==> config.mk <==
export PLATFORM = ihp-sg13g2
export DESIGN_NAME = uart_wrapper
export DESIGN_NICKNAME = d
export VERILOG_FILES = /design/src/rtl/uart_wrapper.sv
export SDC_FILE = /design/constraint.sdc
export NUM_CORES = 1
export LEC_CHECK = 0
export ABC_AREA = 1
export BUFFER_PORTS_ARGS = -buffer_cell sg13g2_buf_4
export CAP_MARGIN = 25
export CORE_UTILIZATION = 50
export DETAILED_ROUTE_END_ITERATION = 10
export GPL_TIMING_DRIVEN = 0
export HOLD_SLACK_MARGIN = 0.05
export PLACE_DENSITY = 0.74
export SYNTH_ARGS = -nofsm -noshare
export SYNTH_HDL_FRONTEND = slang
export SYNTH_SLANG_ARGS = --single-unit
export TNS_END_PERCENT = 5
==> constraint.sdc <==
create_clock -name clk -period 1 [get_ports clk]
set_input_delay 0.05 -clock clk [delete_from_list [all_inputs] [get_ports clk]]
set_output_delay 0.05 -clock clk [all_outputs]
set_load 0.005 [all_outputs]
==> src/rtl/uart_wrapper.sv <==
// UART front end: receives two-byte host commands on RX and transmits one-byte responses on TX.
// Receiver, command assembler and transmitter run independently (full duplex).
module uart_wrapper #(
    parameter int BAUD_DIV = 868
) (
    input  logic        clk,
    input  logic        rst_n,
    input  logic        RX,
    output logic        TX,
    output logic [15:0] cmd,
    output logic        cmd_rdy,
    input  logic        clr_cmd_rdy,
    input  logic [7:0]  resp,
    input  logic        send_resp,
    output logic        resp_sent
);

    // state     | meaning
    // RX_IDLE   | waiting for a falling edge on synchronized RX
    // RX_START  | timing to mid start bit, rejecting glitches
    // RX_DATA   | sampling 8 data bits, LSB first
    // RX_STOP   | timing to the stop-bit sample point
    // ASM_HIGH  | next received byte is cmd[15:8]
    // ASM_LOW   | next received byte is cmd[7:0]
    // TX_IDLE   | TX held high, waiting for send_resp
    // TX_XMIT   | shifting out start, 8 data, stop bits
    typedef enum logic [1:0] {RX_IDLE, RX_START, RX_DATA, RX_STOP} rx_state_t;
    typedef enum logic {ASM_HIGH, ASM_LOW} asm_state_t;
    typedef enum logic {TX_IDLE, TX_XMIT} tx_state_t;

    localparam int CW = $clog2(BAUD_DIV + 1);
    localparam logic [CW-1:0] DIV    = CW'(BAUD_DIV);
    localparam logic [CW-1:0] DIV_M1 = CW'(BAUD_DIV - 1);
    localparam logic [CW-1:0] HALF   = CW'(BAUD_DIV / 2);
    localparam logic [CW-1:0] ONE    = CW'(1);

    rx_state_t   rx_state;
    asm_state_t  asm_state;
    tx_state_t   tx_state;

    logic          rx_meta, rx_sync;
    logic [CW-1:0] rx_cnt, tx_cnt;
    logic [2:0]    rx_bits;
    logic [3:0]    tx_bits;
    logic [7:0]    rx_shift;
    logic [9:0]    tx_shift;
    logic          byte_done, start_ok, rx_tick;

    // A counter loaded with N expires N cycles later; <= 1 also covers a zero load.
    assign rx_tick = (rx_cnt <= ONE);
    assign TX      = tx_shift[0];

    always_ff @(posedge clk or negedge rst_n) begin
        if (!rst_n) begin
            rx_meta <= 1'b1;
            rx_sync <= 1'b1;
        end else begin
            rx_meta <= RX;
            rx_sync <= rx_meta;
        end
    end

    always_ff @(posedge clk or negedge rst_n) begin
        if (!rst_n) begin
            rx_state  <= RX_IDLE;
            rx_cnt    <= '0;
            rx_bits   <= '0;
            rx_shift  <= '0;
            byte_done <= 1'b0;
            start_ok  <= 1'b0;
        end else begin
            byte_done <= 1'b0;
            start_ok  <= 1'b0;
            case (rx_state)
                RX_IDLE: begin
                    if (!rx_sync) begin
                        rx_state <= RX_START;
                        rx_cnt   <= HALF;
                    end
                end
                RX_START: begin
                    if (rx_tick) begin
                        if (rx_sync) begin
                            rx_state <= RX_IDLE;
                            rx_cnt   <= '0;
                        end else begin
                            rx_state <= RX_DATA;
                            rx_cnt   <= DIV;
                            rx_bits  <= '0;
                            start_ok <= 1'b1;
                        end
                    end else begin
                        rx_cnt <= rx_cnt - ONE;
                    end
                end
                RX_DATA: begin
                    if (rx_tick) begin
                        rx_shift <= {rx_sync, rx_shift[7:1]};
                        rx_cnt   <= DIV;
                        if (rx_bits == 3'd7) rx_state <= RX_STOP;
                        else                 rx_bits  <= rx_bits + 3'd1;
                    end else begin
                        rx_cnt <= rx_cnt - ONE;
                    end
                end
                RX_STOP: begin
                    if (rx_tick) begin
                        byte_done <= 1'b1;
                        rx_state  <= RX_IDLE;
                        rx_cnt    <= '0;
                    end else begin
                        rx_cnt <= rx_cnt - ONE;
                    end
                end
                default: rx_state <= RX_IDLE;
            endcase
        end
    end

    // A completed command wins over a clear landing in the same cycle.
    always_ff @(posedge clk or negedge rst_n) begin
        if (!rst_n) begin
            asm_state <= ASM_HIGH;
            cmd       <= '0;
            cmd_rdy   <= 1'b0;
        end else begin
            if (byte_done) begin
                if (asm_state == ASM_LOW) begin
                    cmd[7:0]  <= rx_shift;
                    asm_state <= ASM_HIGH;
                end else begin
                    cmd[15:8] <= rx_shift;
                    asm_state <= ASM_LOW;
                end
            end
            if (byte_done && asm_state == ASM_LOW)
                cmd_rdy <= 1'b1;
            else if (clr_cmd_rdy || (start_ok && asm_state == ASM_HIGH))
                cmd_rdy <= 1'b0;
        end
    end

    // The zero count on entry marks the first cycle of the start bit.
    always_ff @(posedge clk or negedge rst_n) begin
        if (!rst_n) begin
            tx_state  <= TX_IDLE;
            tx_shift  <= '1;
            tx_cnt    <= '0;
            tx_bits   <= '0;
            resp_sent <= 1'b0;
        end else begin
            resp_sent <= 1'b0;
            case (tx_state)
                TX_IDLE: begin
                    if (send_resp) begin
                        tx_shift <= {1'b1, resp, 1'b0};
                        tx_bits  <= '0;
                        tx_cnt   <= '0;
                        tx_state <= TX_XMIT;
                    end
                end
                TX_XMIT: begin
                    if (tx_cnt == '0) begin
                        tx_cnt <= DIV_M1;
                    end else if (tx_cnt == ONE) begin
                        tx_shift <= {1'b1, tx_shift[9:1]};
                        tx_cnt   <= DIV;
                        if (tx_bits == 4'd9) begin
                            tx_state  <= TX_IDLE;
                            resp_sent <= 1'b1;
                            tx_cnt    <= '0;
                        end else begin
                            tx_bits <= tx_bits + 4'd1;
                        end
                    end else begin
                        tx_cnt <= tx_cnt - ONE;
                    end
                end
                default: tx_state <= TX_IDLE;
            endcase
        end
    end

endmodule

# --- Word level (Yosys, flattened, before mapping) ---
# Index checks and enable logic that the tools add are counted.
totals:
  input_bits: 13
  out_inout_bits: 19
  register_bits: 71
  elab_cells: 104
classes:
  n_eq_ne: 17
  magnitude_cmp: 1
  bitwise_logic: 2
  muxes: 49
  n_reduce_logical: 14
  n_addsub: 4
ops:
  columns: ["operator", "count"]
  rows:
  - ["two-way mux 10 bit", 12]
  - ["one-hot mux 10 bit (2 select lines)", 2]
  - ["one-hot mux 10 bit (4 select lines)", 1]
  - ["inequality test 2 bit (second input constant)", 10]
  - ["subtractor 10 x 1 -> 10 bit (second input constant)", 2]
  - ["two-way mux 1 bit", 16]
  - ["two-way mux 4 bit", 4]
  - ["two-way mux 2 bit", 6]
  - ["two-way mux 3 bit", 4]
  - ["== test 10 x 1 -> 1 bit (second input constant)", 1]
  - ["<= comparator 10 x 1 -> 1 bit (second input constant)", 1]
  - ["zero test 10 bit", 1]
  - ["AND reduction 5 bit", 2]
  - ["one-hot mux 2 bit (4 select lines)", 1]
  - ["one-hot mux 4 bit (2 select lines)", 1]
  - ["one-hot mux 3 bit (2 select lines)", 1]
  - ["AND reduction 2 bit", 3]
  - ["adder 4 x 1 -> 4 bit (second input constant)", 1]
  - ["== test 2 bit (second input constant)", 2]
  - ["== test 4 bit (second input constant)", 1]
  - ["AND reduction 4 bit", 1]
  - ["nonzero test 2 bit", 2]
  - ["adder 3 x 1 -> 3 bit (second input constant)", 1]
  - ["== test 3 bit (second input constant)", 1]
  - ["8 further kinds", 10]

# --- Logic depth before layout (Yosys ltp) ---
# Gate-level depths: netlist (run 1).
depth:
  word_depth: 5
  ltp_mapped: 9
  ltp_nobuf: 9

# --- Worst setup path before layout (run 1) ---
# Ideal clock, no wire load.
synth_timing:
  kind: "register to register"
  from: "reg rx_cnt[2]"
  to: "reg rx_shift[4]"
  setup_ns: 0.126
  arrival_time_ns: 0.824
  stages_incl_launch_ff: 9
  slack_ns: 0.050
  required_ns: 0.874
  period_less_slack_ns: 0.950
  path_buffers: 1
  cell_sequence: "dfrbpq_1 inv_8 nand2_1 nor2_2 nand2_2 nor2_2 buf_8 nand2_2 o21ai_1"
synth_via:
  elab_chain_cells: 2
synth_rtl:
  columns: ["item", "line", "source"]
  rows:
  - ["from (decl)", "42", "logic [CW-1:0] rx_cnt, tx_cnt;"]
  - ["from (signal assigned)", "93", "rx_cnt <= rx_cnt - ONE;"]
  - ["from (signal assigned)", "103", "rx_cnt <= rx_cnt - ONE;"]
  - ["from (signal assigned)", "112", "rx_cnt <= rx_cnt - ONE;"]
  - ["<= comparator 10 x 1 -> 1 bit", "50", "assign rx_tick = (rx_cnt <= ONE);"]
  - ["AND reduction 2 bit (no source line)", null, null]
  - ["to (signal assigned)", "98", "rx_shift <= {rx_sync, rx_shift[7:1]};"]
  - ["to (decl)", "45", "logic [7:0] rx_shift;"]
# Every way passes these cells.
# A chain may end at the register's enable or synchronous reset.

# --- Worst setup path in the final report (run 1) ---
layout_timing:
  from: "reg tx_cnt[7]"
  to: "reg tx_bits[3]"
layout_via:
  elab_chain_cells: 3
  word_cells_on_any_way: 5
  classes_between: "eq/ne: 3; reduce/logical: 2"
layout_rtl:
  columns: ["item", "line", "source"]
  rows:
  - ["from (decl)", "42", null]
  - ["from (signal assigned)", "176", "tx_cnt <= tx_cnt - ONE;"]
  - ["== test 10 x 1 -> 1 bit or zero test 10 bit (tied branches)", "165, 163", null]
  - ["inequality test 2 x 1 -> 1 bit (no source line) or inequality test 2 bit (tied branches)", null, null]
  - ["AND reduction 4 bit (no source line) *", null, null]
  - ["to (signal assigned)", "173", "tx_bits <= tx_bits + 4'd1;"]
  - ["to (decl)", "44", "logic [3:0] tx_bits;"]
# Every way passes the cells marked *; elsewhere a longest branch is shown, timed or not.

==> results of run 1 <==
==> power groups by stage <==
stage | logic (uW) | registers (uW) | clock network [uW]
after floorplan | 993 | 4840 | 0
after global placement | 1220 | 4890 | 0
after detailed placement | 1280 | 4920 | 0
after CTS | 1450 | 4920 | 2040
after global routing | 1730 | 5000 | 2190
final | 1540 | 4940 | 2000
==> metal layers <==
layer   GRT usage  up-vias  part of all wire  wire, um
Metal5          0        -                 0         0
Metal4  0.0002262        0             0.046       485
Metal3     0.1134       78              0.43      4515
Metal2     0.1963     1255              0.53      5556
Metal1          -     1476                 -         -
==> metrics by stage <==
stage	setup TNS [ns]	power, uW	hold WS, ns
2_1_floorplan	0	5833	0.1008
3_3_place_gp	-1.479	6110	0.1715
3_5_place_dp	-8.466	6202	0.1736
4_1_cts	-0.2877	8409	0.1892
5_1_grt	-3.554	8915	0.1880
6_report	-1.196	8478	0.1968
==> logic make-up (layout without fill, tap and decap cells) <==
logic type                count (synthesis)  after routing  share of synthesized area
AOI/OAI and AO/OA                        77             77                     0.1237
xor gates and xnor gates                  7              7                    0.01719
buffers and inverters                    51            172                    0.06049
DFF                                      70             70                     0.5803
and+or+nand+nor                         161            161                     0.2183
==> registers in the layout, summed over array words and instances, names as in the netlist, 2 cells and up <==
name	count
rx_cnt	10
tx_cnt	10
cmd	16
rx_shift	8
tx_bits	4
tx_shift	9
rx_bits	3
rx_state	2
==> timing repair <==
| item | CTS | global route |
|---|---|---|
| setup endpoints to repair | 50 | 56 |
| endpoints found under the hold margin | 16 | 0 |
| setup buffers | 28 | 4 |
| pin swaps | 12 | 12 |
| gates resized for setup | 45 | 29 |
| hold buffers | 11 | 0 |
==> worst max-delay path by stage <==
stage,from,endpoint,slack (ns),cells after the start
after floorplan,rx_cnt[2],rx_shift[4],0.05,8
after global placement,rx_state[0],rx_cnt[3],-0.11,5
after detailed placement,tx_state,tx_shift[5],-0.36,9
after CTS,tx_cnt[0],tx_bits[0],-0.03,9
after global routing,tx_cnt[0],tx_bits[0],-0.17,9
final,tx_cnt[7],tx_bits[3],-0.11,8
==> critical path: cells and delay by family (launching register included) <==
family	cells	cell delay, ns
buffers and inverters	1	0.11
flip-flops	1	0.20
AO/OA/AOI/OAI	1	0.04
AND/OR/NAND/NOR	6	0.61
==> cells in the final DEF, fill, tap and decap left out, types with 3 or more instances in the layout <==
cell           instances
dfrbpq_1              61
nand2_1               58
o21ai_1               47
inv_1                 44
buf_1                 40
buf_4                 36
nor2_1                29
buf_8                 21
nor2_2                20
nand3_1               18
nand2_2               17
a21oi_1               14
dlygate4sd3_1         11
dfrbpq_2               9
a21o_1                 8
buf_2                  8
inv_2                  6
nand2b_1               6
a21oi_2                6
nor3_1                 5
xnor2_1                5
inv_4                  3
nor2b_1                3
==> final cells by class <==
cell class	count	area [um2]	area share
flip-flops and latches	70	3446	0.4482
multi-input cells	245	2257	0.2936
repair buffers	94	1168	0.1520
clock buffers	17	391.9	0.05098
inverters	44	279.4	0.03635
plain buffers	7	90.72	0.01180
clock inverters	10	54.43	0.007080
==> flow_summary_export.csv, run 1 <==
group,metric,value,unit
status,status,"finished, violations left",
status,violations,"fanout limit, setup timing",
cts,cts_made_buffers,17,
drt,drc,0,
setup_path,cpPeakStageDelay,0.20,ns
sta,relSlewSlack,0.9004,
cts,clk_pin_slew,0.03,ns
pwr,cellLeakagePower,0.2908,uW
logic_synthesis,syn_nets,379,
final_layout,final_area,0.007688,mm2
sta,maxSlewViolCount,0,
setup_path,required,1.20,ns
final_layout,fillers,554,
cts,worstSkewPairLatency,0.33,ns
global_route,grt_max_degree,17,
logic_synthesis,ys.flop_type,"dfrbpq_1",
pwr,power_frac_clock,0.236,
job,maxCapViolations,0,
drt,viasPerCell,5.768,
pwr,seqPwrFrac,0.583,
placed_design,numPortBuffers,31,
final_layout,fin_nets,492,
placed_design,placed_area,0.006505,mm2
setup_path,cpMaxStageDelayCell,"dfrbpq_1",
logic_synthesis,syn-cell-area,0.005910,mm2
sta,setup_viol,26,
floorplanning,num_rows,28,
sta,drv_fanout,1,
drt,drtIter0Drc,250,
drt,vias,2809,
sta,worst_slack,-0.1101,ns
placed_design,placed_cells,417,
setup_path,r2r-start,"tx_cnt[7]",
pwr,peakVddDrop,8.745,mV
setup_path,setup.worst_path.class,"reg -> reg",
floorplanning,chipHeight,143.7,um
pwr,p_sw,1954,uW
sta,hold_viol,0,
placed_design,place_ws,-0.3641,ns
logic_synthesis,ys_types,25,
global_route,grt_pass1_vias,2809,
setup_path,crit_path_start_kind,"register",
sta,worst_slew_pin_slew,0.2497,ns
setup_path,arrival,1.31,ns
placed_design,dpl.hpwl,7.306,mm
setup_path,r2r-end,"tx_bits[3]",
setup_path,path_max_fanout,8,
min_path,whs_path_depth,0,
placed_design,gp_congestion,0.4819,
cts,clkSinkCount,70,
global_route,track_usage,0.07514,
floorplanning,coreArea,0.01143,mm2
setup_path,r2r_cells,8,
setup_path,path_cells,"nor2_2, nand3_1, buf_1, nor3_2, nand2_2, nand2_2, nand2_1, o21ai_1",
floorplanning,taps,0,
logic_synthesis,synthCells,366,
global_route,grt_first_pass_wirelength,17.25,mm
logic_synthesis,yosysMostFrequentCell,"dfrbpq_1",
floorplanning,die_x,143.7,um
drt,routed_wl,10.56,mm
sta,period_minus_slack,1.110,ns
floorplanning,start_util,0.5170,
min_path,hold_class,"reg -> reg",
logic_synthesis,ys_seq_elements,70,
logic_synthesis,synth_top_area_share,0.5803,
global_route,antenna_found_initial,0,
setup_path,ff2ff_setup_slack,-0.11,ns
floorplanning,ios,32,
sta,finClkSkew,0.002953,ns
pwr,p_comb_frac,0.182,
logic_synthesis,syn_avg_cell_area,16.15,um2
setup_path,end_kind,"register",
global_route,grt_overflow_total,0,
final_layout,diodes,0,
final_layout,final_util,0.6725,
logic_synthesis,synth-seq-area-share,0.5803,
final_layout,drive_above_1_share,0.2690,
logic_synthesis,synth_top_cells_by_area,"dfrbpq_1 (58%), nand2_1 (8.5%), o21ai_1 (7.2%)",
drt,first_pass_iters,5,
final_layout,fin_cells,487,
cts,cts_max_path_buffers,2,
logic_synthesis,synthTopCellsByCount,"dfrbpq_1 (70), nand2_1 (69), o21ai_1 (47)",
setup_path,timing.critical_path.mode_cell,"nand2_2",
pwr,power_density,1103,mW/mm2
min_path,hp-start,"rx_meta",
pwr,switching_share,0.2304,
logic_synthesis,yosysTopAreaCell,"dfrbpq_1",
final_layout,syn_to_final_growth,30.09,%
cts,clockRootBuffer,"buf_4",
cts,htree_levels,4,
sta,fmax,900.8,MHz
drt,ant_nets,0,
pwr,p_int,6525,uW
floorplanning,die-area,0.02065,mm2
cts,cts_tree,"built",
logic_synthesis,yosysWarningCount,1,
sta,grt_setup_unrepaired,"yes",
sta,timing.final.crit_share,1.110,
drt,routedWlPerCell,21.68,um
min_path,whs_endpoint,"rx_sync",
(Power assumes the default switching activity.)
==> run 2: changes to the inputs <==
--- a/config.mk
+++ b/config.mk
@@ -11,7 +11,8 @@
 export CORE_UTILIZATION = 50
 export DETAILED_ROUTE_END_ITERATION = 10
 export GPL_TIMING_DRIVEN = 0
-export HOLD_SLACK_MARGIN = 0.05
+export HOLD_SLACK_MARGIN = 0.15
+export MAX_ROUTING_LAYER = Metal4
 export PLACE_DENSITY = 0.74
 export SYNTH_ARGS = -nofsm -noshare
 export SYNTH_HDL_FRONTEND = slang
==> run 2 against run 1 <==
The run still ends with fanout limit, setup timing unresolved. Sequential power is essentially flat. Worst setup slack improved by 0.013 ns. Clock skew up 0.00096 ns. Clock power barely moved. Clock-buffer cell count stayed put. Flip-flop and latch count unchanged. Register-to-register slack barely moved. Wire length up 0.18%. First-iteration DRC count shrank 20%. Cell count did not move. Highest routed layer unchanged.
==> flow_summary_export.csv, run 2 (synthesized netlist as in run 1, its figures left out) <==
group,metric,value,unit
min_path,whs_path_depth,0,
floorplanning,taps,0,
setup_path,r2r-end,"tx_bits[3]",
final_layout,largest_reg_flops,16,
sta,relSlewSlack,0.9003,
cts,cts_max_path_buffers,2,
status,violations,"fanout limit, setup timing",
setup_path,crit_path_start_kind,"register",
floorplanning,chipHeight,143.7,um
final_layout,final_util,0.6725,
pwr,power_density,1102,mW/mm2
min_path,hold_class,"reg -> reg",
sta,fmax,911.5,MHz
floorplanning,num_rows,28,
setup_path,r2r-start,"tx_cnt[7]",
drt,routed_wl,10.58,mm
sta,finClkSkew,0.003909,ns
drt,routedWlPerCell,21.72,um
cts,clkSinkCount,70,
global_route,antenna_found_initial,0,
setup_path,setup.worst_path.class,"reg -> reg",
placed_design,place_ws,-0.3641,ns
placed_design,dpl.hpwl,7.306,mm
final_layout,seq_area,0.003446,mm2
setup_path,ff2ff_setup_slack,-0.1,ns
floorplanning,start_util,0.5170,
placed_design,placed_area,0.006505,mm2
floorplanning,die-area,0.02065,mm2
final_layout,largest_register,"cmd",
floorplanning,coreArea,0.01143,mm2
final_layout,drive_above_1_share,0.2690,
min_path,hp-start,"rx_meta",
setup_path,required,1.20,ns
global_route,grt_max_degree,17,
cts,cts_made_buffers,17,
cts,cts_tree,"built",
setup_path,path_max_fanout,8,
setup_path,r2r_cells,8,
placed_design,gp_congestion,0.5947,
job,maxCapViolations,0,
sta,setup_viol,24,
drt,drc,0,
global_route,track_usage,0.1043,
drt,ant_nets,0,
setup_path,arrival,1.30,ns
final_layout,fillers,554,
placed_design,numPortBuffers,31,
final_layout,syn_to_final_growth,30.09,%
min_path,whs_endpoint,"rx_sync",
sta,period_minus_slack,1.097,ns
pwr,cellLeakagePower,0.2908,uW
sta,timing.final.crit_share,1.097,
global_route,grt_overflow_total,0,
final_layout,layout_common_cells,"dfrbpq_1 (61), nand2_1 (58), o21ai_1 (47)",
floorplanning,die_x,143.7,um
final_layout,top_regs,"cmd x16, rx_cnt x10, tx_cnt x10",
drt,drtIter0Drc,199,
cts,worstSkewPairLatency,0.33,ns
sta,grt_setup_unrepaired,"yes",
status,status,"finished, violations left",
sta,drv_fanout,1,
final_layout,diodes,0,
drt,first_pass_iters,5,
final_layout,fin_nets,492,
global_route,grt_pass1_vias,2828,
setup_path,end_kind,"register",
sta,worst_slew_pin_slew,0.2501,ns
final_layout,multi_input_area,0.002257,mm2
cts,htree_levels,4,
global_route,grt_first_pass_wirelength,17.30,mm
sta,finalHoldWorstSlack,0.1966,ns
final_layout,final_area,0.007688,mm2
drt,viasPerCell,5.813,
sta,maxSlewViolCount,0,
drt,vias,2831,
pwr,peakVddDrop,8.770,mV
final_layout,final_common_cell,"dfrbpq_1",
cts,clockRootBuffer,"buf_4",
sta,hold_viol,0,
floorplanning,ios,32,
cts,clk_pin_slew,0.03,ns
sta,worst_slack,-0.09709,ns
[run 2: cell counts in the layout (fill, tap and decap cells not counted)]
Identical to the previous run, type by type.
[run 2: how the worst max path moves through the flow]
stage / to / from / depth (start not counted)
2_1_floorplan: rx_shift[4] / rx_cnt[2] / 8
3_3_place_gp: rx_cnt[3] / rx_state[0] / 5
3_5_place_dp: tx_shift[5] / tx_state / 9
4_1_cts: tx_bits[0] / tx_cnt[0] / 9
5_1_grt: tx_bits[0] / tx_cnt[0] / 9
6_report: tx_bits[3] / tx_cnt[7] / 8
[run 2: report_power, final]
group | internal [uW] | switching, uW | total [uW]
combinational | 690 | 851 | 1540
clock | 1230 | 757 | 1990
sequential | 4600 | 342 | 4940
total | 6520 | 1950 | 8470
[run 2: critical path, stage by stage (launching register included)]
cell and delay, ns:
dfrbpq_1 0.20, nor2_2 0.08, nand3_1 0.15, buf_1 0.11, nor3_2 0.12, nand2_2 0.09, nand2_2 0.10, nand2_1 0.07
o21ai_1 0.04
[run 2: repair_timing]
action                                 in CTS  in global routing
setup endpoints to repair                  50                 56
pin swaps                                  12                 12
gates resized for setup                    45                 29
endpoints found under the hold margin      22                  0
setup buffers                              28                  4
hold buffers                               11                  0
cloned                                      0                  0
[run 2: layer usage]
layer / global-route usage / wire (um)
Metal2: 0.1966 / 5629
Metal3: 0.1134 / 4552
Metal4: 0.0002262 / 393
Metal5: - / 0
[run 2: cell type report]
type                       count  share of cell area
sequential                    70              0.4482
multi-input combinational    245              0.2936
timing repair buffer          94              0.1520
clock buffer                  17             0.05098
inverter                      44             0.03635
buffer                         7             0.01180
clock inverter                10            0.007080
[run 2: per-stage QoR]
step           std cells  total power (uW)  TNS [ns]
3_3_place_gp         397              6110    -1.479
4_1_cts              483              8409   -0.2877
6_report             487              8474    -1.049
3_5_place_dp         417              6202    -8.466
2_1_floorplan        366              5833         0
5_1_grt              487              8913    -3.568
==> run 3: changes to the inputs <==
--- a/config.mk
+++ b/config.mk
@@ -6,14 +6,15 @@
 export NUM_CORES = 1
 export LEC_CHECK = 0
 export ABC_AREA = 1
-export BUFFER_PORTS_ARGS = -buffer_cell sg13g2_buf_4
 export CAP_MARGIN = 25
+export CORE_MARGIN = 35
 export CORE_UTILIZATION = 50
 export DETAILED_ROUTE_END_ITERATION = 10
+export DONT_BUFFER_PORTS = 1
 export GPL_TIMING_DRIVEN = 0
 export HOLD_SLACK_MARGIN = 0.15
 export MAX_ROUTING_LAYER = Metal4
-export PLACE_DENSITY = 0.74
+export PLACE_DENSITY = 0.68
 export SYNTH_ARGS = -nofsm -noshare
 export SYNTH_HDL_FRONTEND = slang
 export SYNTH_SLANG_ARGS = --single-unit
==> constraint.sdc (replaced) <==
create_clock -name clk -period 1.4 [get_ports clk]
set_input_delay 0.07 -clock clk [delete_from_list [all_inputs] [get_ports clk]]
set_output_delay 0.07 -clock clk [all_outputs]
set_load 0.005 [all_outputs]
==> run 3 against run 2 <==
The flow finishes with violations (fanout limit). Critical endpoint is now rx_shift[4]. Combinational power shrank 41%. Clock-buffer cell count is the same. Worst hold slack lost 0.0088 ns. Largest cell class unchanged. Worst setup slack gained 0.25 ns.
==> flow_summary_export.csv, run 3 (synthesized netlist as in run 1, its figures left out) <==
group,metric,value,unit
final_layout,largest_register,"cmd",
cts,cts_tree,"built",
min_path,hold_class,"in -> reg",
pwr,power_density,869.9,mW/mm2
setup_path,end_kind,"register",
floorplanning,die_x,178.7,um
placed_design,numPortBuffers,0,
job,maxCapViolations,0,
sta,finClkSkew,0.003440,ns
global_route,top_usage_layer,"Metal2",
cts,clk_pin_slew,0.03,ns
final_layout,final_common_cell,"dfrbpq_1",
placed_design,gp_congestion,0.6139,
final_layout,layout_common_cells,"dfrbpq_1 (70), nand2_1 (68), inv_1 (49)",
cts,worstSkewPairLatency,0.33,ns
sta,maxSlewViolCount,0,
setup_path,r2r_cells,10,
cts,cts_max_path_buffers,2,
setup_path,required,1.59,ns
sta,worst_slack,0.1489,ns
global_route,track_usage,0.05731,
sta,relSlewSlack,0.9063,
drt,drc,0,
floorplanning,ios,32,
floorplanning,coreArea,0.01148,mm2
status,violations,"fanout limit",
final_layout,top_regs,"cmd x16, rx_cnt x10, tx_cnt x10",
setup_path,arrival,1.44,ns
drt,drtIter0Drc,107,
global_route,grt_overflow_total,0,
floorplanning,num_rows,28,
pwr,p_total,5815,uW
setup_path,cpPeakStageDelay,0.22,ns
cts,cts_made_buffers,17,
sta,finalHoldWorstSlack,0.1878,ns
cts,htree_levels,4,
setup_path,ff2ff_setup_slack,0.15,ns
sta,grt_setup_unrepaired,"no",
sta,fmax,799.3,MHz
global_route,grt_max_degree,71,
final_layout,drive_above_1_share,0.09615,
floorplanning,chipHeight,178.7,um
global_route,grt_first_pass_wirelength,15.31,mm
status,status,"finished, violations left",
pwr,peakVddDrop,9.159,mV
global_route,use_metal4,0,
drt,viasPerCell,5.906,
cts,clockRootBuffer,"buf_4",
global_route,antenna_found_initial,0,
sta,final.setup.tns,0,ns
setup_path,cpMaxStageDelayCell,"dfrbpq_1",
floorplanning,taps,0,
setup_path,path_cells,"inv_8, nand2_1, nor2_2, nand2_2, buf_1, nor2_2, buf_8, buf_1, nand2_2, o21ai_1",
drt,ant_nets,0,
sta,drv_fanout,2,
global_route,use_metal3,0.06540,
final_layout,fillers,603,
cts,clkSinkCount,70,
floorplanning,die-area,0.03194,mm2
setup_path,cp_top_family,"buffers and inverters",
sta,timing.final.crit_share,0.8936,
global_route,grt_pass1_vias,2545,
sta,worst_slew_pin_slew,0.2350,ns
pwr,cellLeakagePower,0.3415,uW
placed_design,place_ws,0.04507,ns
min_path,whs_endpoint,"tx_shift[8]",
drt,routedWlPerCell,22.38,um
setup_path,crit_buf_inv,4,
setup_path,r2r-start,"rx_cnt[2]",
drt,first_pass_iters,4,
final_layout,diodes,0,
setup_path,r2r-end,"rx_shift[4]",
setup_path,crit_path_start_kind,"register",
min_path,whs_path_depth,2,
final_layout,largest_reg_flops,16,
floorplanning,start_util,0.5147,
drt,vias,2457,
final_layout,fin_nets,421,
sta,setup_viol,0,
setup_path,setup.worst_path.class,"reg -> reg",
sta,period_minus_slack,1.251,ns
final_layout,syn_to_final_growth,13.11,%
placed_design,dpl.hpwl,6.653,mm
drt,routed_wl,9.308,mm
sta,hold_viol,0,
setup_path,path_max_fanout,8,
min_path,hp-start,"resp[7]",
global_route,gr-usage-metal2,0.1044,
==> run 3: per-stage QoR <==
stage               instance area (um2)  std cells    util
floorplan                          5910        366       -
global placement                   5910        366  0.5147
detailed placement                 5968        374  0.5198
CTS                                6610        413  0.5757
global route                       6684        416  0.5822
finish                             6684        416  0.5822
==> run 3: layout make-up <==
type	instances	area (um2)	area share
multi-input combinational	245	2126	0.3181
timing repair buffer	23	324.8	0.04859
clock inverter	10	54.43	0.008143
clock buffer	17	391.9	0.05863
buffer	7	90.72	0.01357
sequential	70	3429	0.5130
inverter	44	266.7	0.03990
==> run 3: timing repair <==
action / 4_1_cts / 5_1_grt
setup endpoints to repair: 0 / 11
setup buffers: 0 / 1
hold buffers: 12 / 2
endpoints found under the hold margin: 90 / 70
resized for setup: 0 / 2
==> run 3: where the power goes <==
part | total (uW) | switching (uW) | internal (uW)
clock | 1430 | 545 | 881
sequential | 3480 | 211 | 3270
combinational | 912 | 518 | 394
total | 5810 | 1270 | 4540
==> run 3: worst max-delay path by stage <==
stage,startpoint,endpoint,slack (ns),cells after the start
2_1_floorplan,rx_cnt[2],rx_shift[4],0.45,8
3_3_place_gp,rx_state[0],rx_cnt[5],0.28,6
3_5_place_dp,rx_cnt[2],rx_shift[4],0.05,10
4_1_cts,rx_cnt[2],rx_shift[4],0.02,10
5_1_grt,rx_cnt[2],rx_shift[4],0.04,10
6_report,rx_cnt[2],rx_shift[4],0.15,10
==> run 3: routing by layer <==
metal | wire length [um] | vias to the layer above
Metal5 | 0 | -
Metal4 | 125 | 0
Metal3 | 4138 | 38
Metal2 | 5044 | 1093
Metal1 | - | 1326
